$ cat src/rtl/fft_reorder_buf.sv
// Ping-pong reorder buffer: takes bit-reversed FFT output frames and emits
// each 2^N-point frame in natural order over a valid/ready stream.
module fft_reorder_buf #(
   parameter int N = 3,
   parameter int W = 16
) (
   input  logic         clk,
   input  logic         rst_n,
   input  logic         in_start,
   input  logic         in_valid,
   input  logic [W-1:0] in_re,
   input  logic [W-1:0] in_im,
   output logic         out_valid,
   input  logic         out_ready,
   output logic [W-1:0] out_re,
   output logic [W-1:0] out_im,
   output logic         out_first,
   output logic         out_last,
   output logic         ovf,
   output logic         frame_err
);

   localparam int             DEPTH    = 1 << N;
   localparam logic [N-1:0]   IDX_ZERO = '0;
   localparam logic [N-1:0]   IDX_LAST = N'(DEPTH - 1);

   typedef enum logic [1:0] {W_IDLE, W_FILL, W_DROP} wstate_t;
   typedef enum logic       {R_IDLE, R_DRAIN}         rstate_t;

   function automatic logic [N-1:0] bitrev(input logic [N-1:0] a);
      logic [N-1:0] b;
      for (int i = 0; i < N; i++) b[i] = a[N-1-i];
      return b;
   endfunction

   // Address is {bank, index}; the two banks share one array.
   logic [2*W-1:0] r_mem [0:2*DEPTH-1];

   wstate_t      r_wstate, w_wstate;
   rstate_t      r_rstate, w_rstate;
   logic [1:0]   r_full, w_full;
   logic         r_wbank, w_wbank;
   logic         r_rbank, w_rbank;
   logic [N-1:0] r_wcnt, w_wcnt;
   logic [N-1:0] r_rcnt, w_rcnt;
   logic [W-1:0] r_out_re, r_out_im;
   logic         r_out_valid, w_out_valid;
   logic         r_out_first, w_out_first;
   logic         r_out_last, w_out_last;
   logic         r_ovf, w_ovf;
   logic         r_frame_err, w_frame_err;

   logic         w_we, w_set_full, w_clr_full, w_load;
   logic [N:0]   w_waddr, w_raddr;
   logic [2*W-1:0] w_rdata;
   logic         w_rd_done, w_wbank_free, w_other;

   // A bank whose last word is handed off this edge may be refilled this edge.
   assign w_rd_done    = (r_rstate == R_DRAIN) && r_out_valid && out_ready && r_out_last;
   assign w_wbank_free = !r_full[r_wbank] || (w_rd_done && (r_rbank == r_wbank));
   assign w_other      = ~r_rbank;
   assign w_rdata      = r_mem[w_raddr];

   // Write side: scatter incoming samples to their natural-order slots.
   always_comb begin
      w_wstate    = r_wstate;
      w_wcnt      = r_wcnt;
      w_wbank     = r_wbank;
      w_we        = 1'b0;
      w_waddr     = {r_wbank, bitrev(r_wcnt)};
      w_set_full  = 1'b0;
      w_ovf       = r_ovf;
      w_frame_err = r_frame_err;
      case (r_wstate)
         W_FILL: begin
            if (in_valid) begin
               w_we = 1'b1;
               if (in_start) begin
                  w_frame_err = 1'b1;
                  w_waddr     = {r_wbank, IDX_ZERO};
                  w_wcnt      = N'(1);
               end else if (r_wcnt == IDX_LAST) begin
                  w_set_full = 1'b1;
                  w_wbank    = ~r_wbank;
                  w_wcnt     = IDX_ZERO;
                  w_wstate   = W_IDLE;
               end else begin
                  w_wcnt = r_wcnt + N'(1);
               end
            end
         end
         default: begin
            if (in_valid && in_start) begin
               if (w_wbank_free) begin
                  w_we     = 1'b1;
                  w_waddr  = {r_wbank, IDX_ZERO};
                  w_wcnt   = N'(1);
                  w_wstate = W_FILL;
               end else begin
                  w_ovf    = 1'b1;
                  w_wstate = W_DROP;
               end
            end
         end
      endcase
   end

   // Read side: walk a full bank linearly, chaining into the other bank.
   always_comb begin
      w_rstate    = r_rstate;
      w_rbank     = r_rbank;
      w_rcnt      = r_rcnt;
      w_out_valid = r_out_valid;
      w_out_first = r_out_first;
      w_out_last  = r_out_last;
      w_load      = 1'b0;
      w_raddr     = {r_rbank, r_rcnt};
      w_clr_full  = 1'b0;
      case (r_rstate)
         R_IDLE: begin
            if (r_full[r_rbank]) begin
               w_load      = 1'b1;
               w_raddr     = {r_rbank, IDX_ZERO};
               w_rcnt      = IDX_ZERO;
               w_out_valid = 1'b1;
               w_out_first = 1'b1;
               w_out_last  = 1'b0;
               w_rstate    = R_DRAIN;
            end
         end
         R_DRAIN: begin
            if (r_out_valid && out_ready) begin
               if (r_out_last) begin
                  w_clr_full = 1'b1;
                  w_rbank    = w_other;
                  w_out_last = 1'b0;
                  if (r_full[w_other]) begin
                     w_load      = 1'b1;
                     w_raddr     = {w_other, IDX_ZERO};
                     w_rcnt      = IDX_ZERO;
                     w_out_first = 1'b1;
                  end else begin
                     w_out_valid = 1'b0;
                     w_out_first = 1'b0;
                     w_rstate    = R_IDLE;
                  end
               end else begin
                  w_rcnt      = r_rcnt + N'(1);
                  w_load      = 1'b1;
                  w_raddr     = {r_rbank, w_rcnt};
                  w_out_first = 1'b0;
                  w_out_last  = (w_rcnt == IDX_LAST);
               end
            end
         end
         default: ;
      endcase
   end

   // Clear before set: the set targets the write bank, which is never the
   // bank being retired on the same edge.
   always_comb begin
      w_full = r_full;
      if (w_clr_full) w_full[r_rbank] = 1'b0;
      if (w_set_full) w_full[r_wbank] = 1'b1;
   end

   always_ff @(posedge clk or negedge rst_n) begin
      if (!rst_n) begin
         r_wstate    <= W_IDLE;
         r_rstate    <= R_IDLE;
         r_full      <= 2'b00;
         r_wbank     <= 1'b0;
         r_rbank     <= 1'b0;
         r_wcnt      <= '0;
         r_rcnt      <= '0;
         r_out_re    <= '0;
         r_out_im    <= '0;
         r_out_valid <= 1'b0;
         r_out_first <= 1'b0;
         r_out_last  <= 1'b0;
         r_ovf       <= 1'b0;
         r_frame_err <= 1'b0;
      end else begin
         r_wstate    <= w_wstate;
         r_rstate    <= w_rstate;
         r_full      <= w_full;
         r_wbank     <= w_wbank;
         r_rbank     <= w_rbank;
         r_wcnt      <= w_wcnt;
         r_rcnt      <= w_rcnt;
         r_out_valid <= w_out_valid;
         r_out_first <= w_out_first;
         r_out_last  <= w_out_last;
         r_ovf       <= w_ovf;
         r_frame_err <= w_frame_err;
         if (w_load) begin
            r_out_re <= w_rdata[2*W-1:W];
            r_out_im <= w_rdata[W-1:0];
         end
      end
   end

   // NOTE: storage has no reset; the full flags alone decide what is valid.
   always_ff @(posedge clk) begin
      if (w_we) r_mem[w_waddr] <= {in_re, in_im};
   end

   assign out_valid = r_out_valid;
   assign out_re    = r_out_re;
   assign out_im    = r_out_im;
   assign out_first = r_out_first;
   assign out_last  = r_out_last;
   assign ovf       = r_ovf;
   assign frame_err = r_frame_err;

endmodule
$ cat config.mk
export PLATFORM = asap7
export DESIGN_NAME = fft_reorder_buf
export DESIGN_NICKNAME = d
export VERILOG_FILES = /design/src/rtl/fft_reorder_buf.sv
export SDC_FILE = /design/constraint.sdc
export NUM_CORES = 1
export LEC_CHECK = 0
export ABC_AREA = 1
export BUFFER_PORTS_ARGS = -buffer_cell BUFx2_ASAP7_75t_R
export CAP_MARGIN = 20
export CORE_ASPECT_RATIO = 0.7
export CORE_MARGIN = 1
export CORE_UTILIZATION = 30
export CORNER = BC
export CTS_CLUSTER_DIAMETER = 25
export CTS_CLUSTER_SIZE = 16
export DETAILED_ROUTE_END_ITERATION = 8
export SLEW_MARGIN = 20
export SYNTH_ARGS = -nofsm -noshare
export SYNTH_HDL_FRONTEND = slang
export SYNTH_SLANG_ARGS = --single-unit
$ cat constraint.sdc
# times in ps, capacitances in fF
create_clock -name clk -period 322 [get_ports clk]
set_clock_uncertainty 20 [all_clocks]
set_input_delay 16.1 -clock clk [delete_from_list [all_inputs] [get_ports clk]]
set_output_delay 16.1 -clock clk [all_outputs]
set_load 1 [all_outputs]
==> results.md, run 1 <==
* TritonRoute pass-1 iters at 4
* M2 WL at 5.08 mm
* Synth async-reset ratio at under 10%
* Pins Over Slew Limit at 0
* Hpwl dp at 7.65 mm
* Post-route insts no fill at 4227
* Max Freq at about 3100 MHz
* Fill cells at 6782
* Lkg Pwr at slightly above 300 nW
* Xor/xnor share of the synthesized area at 0.0730%
* Req. time, crit path at ~360 ps
* Worst skew pair latency at 69 ps
* Clk sink count at 562
* Sequential Area at 168 um^2
* Most frequent cell after synthesis: OAI21x1
* Multi-input logic area at 223 um^2
* Largest area contributor in the netlist: DFFHQNx1
* M3 WL at about 4.8 mm
* FF-to-FF Start: out_valid
* Cell Area, Placed at 459 um^2
* WL/cell at 2.62 um
* Ant diodes at 0
* Top post-synthesis cells by area: DFFHQNx1 (34%), OAI21x1 (18%), AOI21x1 (9.6%), NAND2x1 (8.7%), NOR2x1 (6.1%)
* First-pass GRT wire length at 16.3 mm
* Max Cap Violations at 0
* Number of global-route vias before repair at ~27000
* Flop2flop setup slack at 4 ps
* Hold slack final at ~6.5 ps
* Adder-Cell Fraction of Synth Area at 0%
* Final setup vio count at 0
* Synth cell types at 28
* Syn Inst Count at 3549
* Die ar. at 1620 um^2
* Initial DRC Count at 396
* CP Cell Sequence: NOR2x1, NAND2x2, INVx2, NAND2x2, AND3x4, NOR2x1, AOI21x1, NOR2x1, NAND2x2, BUFx3, BUFx6f, OAI21x1, OAI21x1
* CP startpoint: out_valid
* Post-synthesis compound-gate area fraction at 35.1%
* Reg2Reg Depth at 13
* Critical path's slowest cell: DFFASRHQNx1
* Yosys warns at 1
* Setup CP Type: reg2reg
* Max VDD drop at 9.99 mV
* CTS tree: built
* Die Y at 34.0 um
* #FFs+latches synth at 562
* Largest net degree at the start of global routing at 36
* Tightest Pin Transition at 208 ps
* Final min period at approximately 320 ps
* Synth cell count leaders: OAI21x1 (680), INVx1 (571), DFFHQNx1 (512)
* Root Driver: BUFx16f
* DRC violations left at 0
* Die X at 47.7 um
* M4 Usage GRT at under 10%
* Core box area at 1460 um^2
* Crit Path Max Fanout at 28
* CTS H-tree lvls at 2
* Average size of a mapped cell at 0.124 um^2
* Clock transition at path regs at 14 ps
* Final Cell Area at 498 um^2
* Path length in cells of the critical path at 13
* Final nets at 3944
* Cell area power density at 31500 nW/um^2
* M2 Usage GRT at 22.6%
* Inst Count DP at 3903
* Share of cells above drive strength 1 at ~17%
* Vias after detailed routing at 31403
* Layout area overhead at 13.5%
* Top FF cell, synth: DFFHQNx1
* IO Port Bufs at 73
* Endpoints failing hold at 0
* Reg2reg end: r_mem[10][25]
* Global routing's busiest layer: M2
* Clock Tree Buf Depth at 3
* Vias/cell at roughly 7.4
* Setup TNS at 0 ps
* GRT M3 Usage at between 10% and 20%
* Slew headroom at roughly a third
* Top cell type's share of synthesized area at 34.0%
* Crit end category: register
* Starting Density at between 30% and 40%
* GRT overflow at 0
* Tot Pwr at 15.7 mW
* Crit path to: r_mem[10][25]
* GPL Wtd Cong at about 0.56
* Main combinational cell family by area after synthesis: compound AO/OA/AOI/OAI gates
* Overall Global Routing Usage at slightly above 8%
* Final wirelength at 11.1 mm
* Startpoint types: register
* Io pins at 74
* Period utilization at 98.8%
* Worst path arrival time at around 350 ps
* Cell family with most CP delay: simple AND/OR/NAND/NOR gates
* Cts bufs inserted at 41
* Cell area after synthesis at around 440 um^2
* Routed Antenna Nets at 0
* Simple-gate share of the synthesized area at 15.6%
* Max incr delay on CP at 44 ps
* Worst path bufs/invs at 3
* Worst hold-check path type: in2reg
* Status: complete, no violations
* M4 WL at 1.08 mm
* Post-synthesis sequential area ratio at 38.3%
* Row count at 118
## metal layers
| metal | part of all wire [%] | up-vias |
|---|---|---|
| M3 | 43 | 1591 |
| M7 | 0 | - |
| M1 | - | 11902 |
| M2 | 46 | 17782 |
| M6 | 0 | 0 |
| M4 | 9.8 | 128 |
| M5 | 1.4 | 0 |
## cell type report
| class | count | share of cell area [%] |
|---|---|---|
| multi-input cells | 2125 | 44.8 |
| flip-flops and latches | 562 | 33.8 |
| repair buffers | 547 | 10.0 |
| inverters | 580 | 5.14 |
| clock buffers | 65 | 3.91 |
| well taps | 296 | 1.73 |
| tie cells | 50 | 0.439 |
| clock inverters | 2 | 0.152 |
## report_power, final
part	total [mW]	internal [mW]	switching [mW]
combinational	7.92	2.74	5.17
sequential	4.95	4.49	0.458
clock	2.81	1.77	1.04
total	15.7	9.00	6.67
## kinds of logic after synthesis
| logic type | count (synthesis) |
|---|---|
| xor gates and xnor gates | 2 |
| DFF | 562 |
| AOI/OAI and AO/OA | 1348 |
| buffers and inverters | 861 |
| other | 1 |
| and+or+nand+nor | 775 |
## how the worst min path moves through the flow
stage | endpoint | startpoint | cells after the start | slack, ps
finish | r_mem[7][0] | in_im[0] | 7 | 6
global route | r_mem[7][0] | in_im[0] | 7 | 7
CTS | out_valid | out_ready | 7 | 0.1
detailed placement | r_mem[15][28] | in_re[12] | 2 | 14
global placement | r_mem[7][27] | in_re[11] | 2 | 14
floorplan | frame_err | rst_n | 0 | -21
## cells in the final DEF (no fill, tap or decap), types with 2 or more instances in the layout
cell / n
BUFx16f: 5
BUFx4f: 2
OAI21x1: 680
TIEHIx1: 50
AOI211x1: 64
AND4x1: 2
AND2x2: 9
INVx2: 9
NOR2x1: 304
DFFHQNx1: 512
INVx3: 3
XOR2x2: 2
NOR2x2: 3
BUFx3: 125
BUFx6f: 101
AOI21x1: 363
AO21x1: 231
BUFx2: 339
OA21x2: 7
INVx1: 568
AND3x1: 7
BUFx24: 39
NAND2x2: 11
NAND2x1: 437
DFFASRHQNx1: 50
## metrics by stage
stage | utilization, % | setup slack, ps
finish | 34.2 | 3.71
global route | 34.2 | -1.32
CTS | 34.1 | 2.08
detailed placement | 31.5 | 6.51
global placement | 31.5 | 9.39
floorplan | - | 30.4
## registers in the layout, indices dropped and copies added (netlist names)
signal and count:
r_rbank 1, r_wstate 2, frame_err 1, r_wbank 1
r_mem 512, r_rcnt 3, r_wcnt 3, r_full 2
out_im 16, out_re 16, r_rstate 1, out_last 1
ovf 1, out_valid 1, out_first 1
## repair_timing
item,in CTS,in global routing
endpoints found under the setup margin,1,111
pin swaps,0,8
hold buffers,243,0
setup buffers,2,12
endpoints found under the hold margin,559,0
gates resized for setup,0,5
## worst min-delay path, delay by kind of cell
| family | cells | cell delay (ps) |
|---|---|---|
| buffers and inverters | 6 | 74 |
| AOI/OAI and AO/OA | 1 | 16 |
(Power assumes the default switching activity.)
==> run 2: changes to the inputs <==
--- a/config.mk
+++ b/config.mk
@@ -15,6 +15,7 @@
 export CTS_CLUSTER_DIAMETER = 25
 export CTS_CLUSTER_SIZE = 16
 export DETAILED_ROUTE_END_ITERATION = 8
+export PLACE_DENSITY = 0.56
 export SLEW_MARGIN = 20
 export SYNTH_ARGS = -nofsm -noshare
 export SYNTH_HDL_FRONTEND = slang
==> results.md, run 2 (synthesized netlist as in run 1, its figures left out) <==
* Routed Antenna Nets at 0
* Row count at 118
* Crit path to: r_mem[10][23]
* Clock power share at between 10% and 20%
* Final setup vio count at 7
* Period utilization at 101%
* WL/cell at about 2.7 um
* Initial DRC Count at 349
* Share of cells above drive strength 1 at roughly 18%
* Io pins at 74
* Biggest register: r_mem
* Clk sink count at 562
* Core box area at 1460 um^2
* Vias/cell at roughly 7.4
* Cell Area, Placed at between 400 and 500 um^2
* Die X at 47.7 um
* M2 WL at 5.40 mm
* Max Freq at 3080 MHz
* Max Cap Violations at 0
* Startpoint types: register
* Worst path arrival time at ~360 ps
* Endpoints failing hold at 0
* Req. time, crit path at around 350 ps
* Tightest Pin Transition at 163 ps
* CTS tree: built
* Switch share at 42.1%
* GPL Wtd Cong at about 0.57
* Starting Density at 30.2%
* M3 WL at 4.94 mm
* Largest net degree at the start of global routing at 35
* Crit Path Max Fanout at 30
* Hold slack final at between 7 and 8 ps
* Die Y at 34.0 um
* DP Worst Slack at between 7 and 8 ps
* Tot Pwr at 16.1 mW
* Clock Tree Buf Depth at 3
* Psw at 6.77 mW
* Cell area power density at 31600 nW/um^2
* Vias after detailed routing at roughly 32000
* Root Driver: BUFx16f
* Layout area overhead at 15.7%
* Worst skew pair latency at 71 ps
* FF-to-FF Start: r_rstate
* RSZ-0062 raised after global routing: yes
* Overall Global Routing Usage at 8.27%
* Most common cell after layout, fill and taps aside: OAI21x1
* First-pass GRT wire length at 16.6 mm
* Final nets at 3992
* DRC violations left at 0
* Lkg Pwr at between 300 and 400 nW
* Seq pwr share at a little under a third
* Reg2reg end: r_mem[10][23]
* Ant diodes at 0
* Die ar. at 1620 um^2
* Final min period at ~320 ps
* Reg2Reg Depth at 13
* Final wirelength at approximately 11 mm
* Clock transition at path regs at 15 ps
* Setup CP Type: reg2reg
* GRT overflow at 0
* Pint at 9.30 mW
* Number of global-route vias before repair at 27097
* Setup ws final at -2.36 ps
* Worst hold-check path type: in2reg
* Top sig layer: M5
* Crit end category: register
* M4 WL at 881 um
* Pins Over Slew Limit at 0
* Max reg flops at 512
* Failing checks: negative setup slack
* IO Port Bufs at 73
* CTS H-tree lvls at 2
* CP startpoint: r_rstate
* Max VDD drop at 10.8 mV
* Comb power frac at 51.5%
* Hpwl dp at 7.98 mm
* Cts bufs inserted at 41
* Flop2flop setup slack at -2 ps
* Slew headroom at about half
* TritonRoute pass-1 iters at 4
* Final Cell Area at just over 500 um^2
* Most frequent cells in the layout: OAI21x1 (680), INVx1 (568), DFFHQNx1 (512)
* Final core utilization at a little over a third
* Status: complete, but fails checks
==> run 2: layout make-up <==
type,count,area (um^2)
tap,296,8.63
multi-input combinational,2125,224
clock inverter,2,0.525
timing repair buffer,595,59.4
fill,6854,947
tie,50,2.19
clock buffer,63,19.7
inverter,580,25.6
sequential,562,168
==> run 2: layer usage <==
layer	track usage [%]	vias to the layer above
M5	0.871	0
M1	-	11996
M4	1.41	122
M3	14.9	1416
M7	0	-
M2	23.3	18039
M6	0	0
==> run 2: worst min-delay path by stage <==
stage,startpoint,end,depth (start not counted)
3_3_place_gp,in_re[9],r_mem[15][25],2
2_1_floorplan,rst_n,frame_err,0
4_1_cts,in_start,r_full[1],7
5_1_grt,in_start,r_full[1],7
3_5_place_dp,in_re[11],r_mem[7][27],2
6_report,in_start,r_full[1],7
==> run 2: metrics by stage <==
stage / instances / setup TNS, ps
after global placement: 3910 / 0
after floorplan: 3598 / 0
after global routing: 4273 / -267
after CTS: 4224 / -4.06
final: 4273 / -7.37
after detailed placement: 3910 / 0
==> run 2: power groups by stage <==
stage | clock, mW | combinational [mW] | sequential (mW)
6_report | 2.84 | 8.28 | 4.95
5_1_grt | 2.95 | 8.69 | 4.99
3_5_place_dp | 0 | 7.80 | 5.04
3_3_place_gp | 0 | 7.78 | 5.04
4_1_cts | 2.86 | 7.94 | 4.95
2_1_floorplan | 0 | 6.40 | 4.99
==> run 2: critical path, stage by stage, from the launching register on <==
cell and delay (ps):
DFFASRHQNx1 56, NOR2x2 15, NAND2x2 12, INVx2 10, NAND2x2 11, AND3x4 22
OAI21x1 16, AOI21x1 12, NOR2x1 20, NAND2x2 16, BUFx6f 19, BUFx12f 16
OAI21x1 16, OAI21x1 8
==> run 2: timing repair <==
item	4_1_cts	5_1_grt
hold endpoints to repair	565	0
endpoints found under the setup margin	6	296
hold buffers	249	0
setup buffers	0	42
pin swaps	0	47
gates resized for setup	1	92
gates cloned	0	8
==> run 3: changes to the inputs <==
--- a/config.mk
+++ b/config.mk
@@ -12,8 +12,9 @@
 export CORE_MARGIN = 1
 export CORE_UTILIZATION = 30
 export CORNER = BC
+export CTS_BUF_LIST = BUFx4_ASAP7_75t_R BUFx8_ASAP7_75t_R
 export CTS_CLUSTER_DIAMETER = 25
-export CTS_CLUSTER_SIZE = 16
+export CTS_CLUSTER_SIZE = 14
 export DETAILED_ROUTE_END_ITERATION = 8
 export PLACE_DENSITY = 0.56
 export SLEW_MARGIN = 20
==> results.md, run 3 (synthesized netlist as in run 1, its figures left out) <==
* Status: complete, no violations
* Req. time, crit path at 368 ps
* Final min period at 318 ps
* Worst hold-check path type: in2reg
* Slew headroom at 48.1%
* Reg2reg end: r_mem[11][12]
* Clk sink count at about 560
* Final nets at 3974
* Row count at 118
* Reg2Reg Depth at 13
* Number of global-route vias before repair at 27129
* Cts bufs inserted at between 40 and 50
* Final setup vio count at 0
* Flop2flop setup slack at 4 ps
* Hold depth at 7
* Setup TNS at 0 ps
* Layout area overhead at 12.5%
* First-pass GRT wire length at 16.6 mm
* Die Y at 34.0 um
* Vias/cell at 7.40
* Inst Count DP at 3910
* Max reg flops at 512
* Hpwl dp at 7.98 mm
* Die X at 47.7 um
* CTS tree: built
* Clock transition at path regs at 16 ps
* Root Driver: BUFx8
* Post-route insts no fill at 4253
* Most common cell after layout, fill and taps aside: OAI21x1
* Ant diodes at 0
* Overall Global Routing Usage at under 10%
* Max VDD drop at 10.7 mV
* CTS H-tree lvls at 2
* Initial DRC Count at 386
* Lkg Pwr at between 200 and 300 nW
* Clock Tree Buf Depth at 3
* TritonRoute pass-1 iters at 4
* Crit end category: register
* Routed Antenna Nets at 0
* Starting Density at 30.2%
* Core box area at ~1500 um^2
* DRC violations left at 0
* RSZ-0062 raised after global routing: yes
* GPL Wtd Cong at 0.568
* Vias after detailed routing at 31478
* Share of cells above drive strength 1 at between 10% and 20%
* Hold endpoint: r_full[1]
* IO Port Bufs at 73
* Most frequent cells in the layout: OAI21x1 (680), INVx1 (568), DFFHQNx1 (512)
* Worst path arrival time at approximately 360 ps
* Max Freq at 3150 MHz
* HP Start: in_valid
* Endpoints failing hold at 0
* Largest net degree at the start of global routing at 35
* Biggest register: r_mem
* Final wirelength at 11.3 mm
* WL/cell at between 2 and 3 um
* Hold slack final at 10.6 ps
* Io pins at 74
* Tightest Pin Transition at 166 ps
* Setup CP Type: reg2reg
* Crit Path Max Fanout at 7
* Startpoint types: register
* Max Cap Violations at 0
* Period utilization at between 90% and 100%
* Die ar. at 1620 um^2
* FF-to-FF Start: r_rstate
* Pins Over Slew Limit at 0
* GRT overflow at 0
* Worst skew pair latency at 71 ps
* Cell area power density at 29800 nW/um^2
[run 3: changes by cell type in the layout (fill, tap and decap cells not counted), moves of 4 or more]
cell / before / now
NAND2x1: 427 / 431
BUFx8: 0 / 47
NOR2x2: 5 / 9
BUFx2: 343 / 322
NOR2x1: 302 / 298
BUFx24: 42 / 4
BUFx4: 2 / 21
NAND2x2: 21 / 17
BUFx16f: 6 / 0
BUFx4f: 13 / 7
BUFx12f: 22 / 11
[run 3: how the worst max path moves through the flow]
stage	to	startpoint	cells past startpoint
after CTS	out_im[11]	r_rstate	12
after floorplan	out_re[9]	r_rstate	13
final	r_mem[11][12]	r_rstate	13
after detailed placement	out_im[11]	r_rstate	12
after global routing	r_mem[11][13]	r_rstate	13
after global placement	out_re[6]	r_rbank	14
[run 3: timing repair]
action                                  in CTS  in global routing
gates resized for setup                      0                 48
endpoints found under the hold margin      571                  0
endpoints found under the setup margin       0                171
hold buffers                               249                  0
setup buffers                                0                 23
[run 3: routing by layer]
layer | wire [um] | part of all wire [%] | vias to the layer above | track usage, %
M5 | 185 | 1.6 | 0 | 1.01
M7 | 0 | 0 | - | 0
M2 | 5320 | 47 | 17927 | 23.2
M1 | - | - | 11958 | -
M3 | 4900 | 43 | 1462 | 14.8
M4 | 902 | 8.0 | 131 | 1.46
M6 | 0 | 0 | 0 | 0
[run 3: through the flow]
stage	util (%)	instance area [um^2]	total power, mW	setup WS [ps]
after CTS	33.6	489	14.6	4.29
final	33.9	494	14.7	4.04
after global placement	31.6	460	12.8	4.24
after global routing	33.9	494	15.3	-3.14
after floorplan	-	441	11.4	30.4
after detailed placement	31.6	460	12.8	7.37
[run 3: critical path, stage by stage, from the launching register on]
cell and delay (ps):
DFFASRHQNx1 57, NOR2x2 15, NAND2x2 12, INVx2 10
NAND2x2 11, AND3x4 22, OAI21x1 16, NAND2x2 19
AOI21x1 25, NAND2x2 24, BUFx6f 18, BUFx12f 19
NOR2x2 8, AO21x1 19
[run 3: final cells by class]
cell class	count	area (um^2)
clock buffer	66	10.2
tie	50	2.19
multi-input combinational	2125	224
clock inverter	2	0.423
tap	296	8.63
timing repair buffer	572	54.7
fill	6933	961
inverter	580	25.6
sequential	562	168
[run 3: power by group]
| group | switching (mW) | total (mW) | leakage, nW | internal [mW] |
|---|---|---|---|---|
| combinational | 5.21 | 8.07 | 204 | 2.86 |
| clock | 0.913 | 1.72 | 8.82 | 0.805 |
| sequential | 0.458 | 4.94 | 86.6 | 4.48 |
| total | 6.58 | 14.7 | 300 | 8.14 |
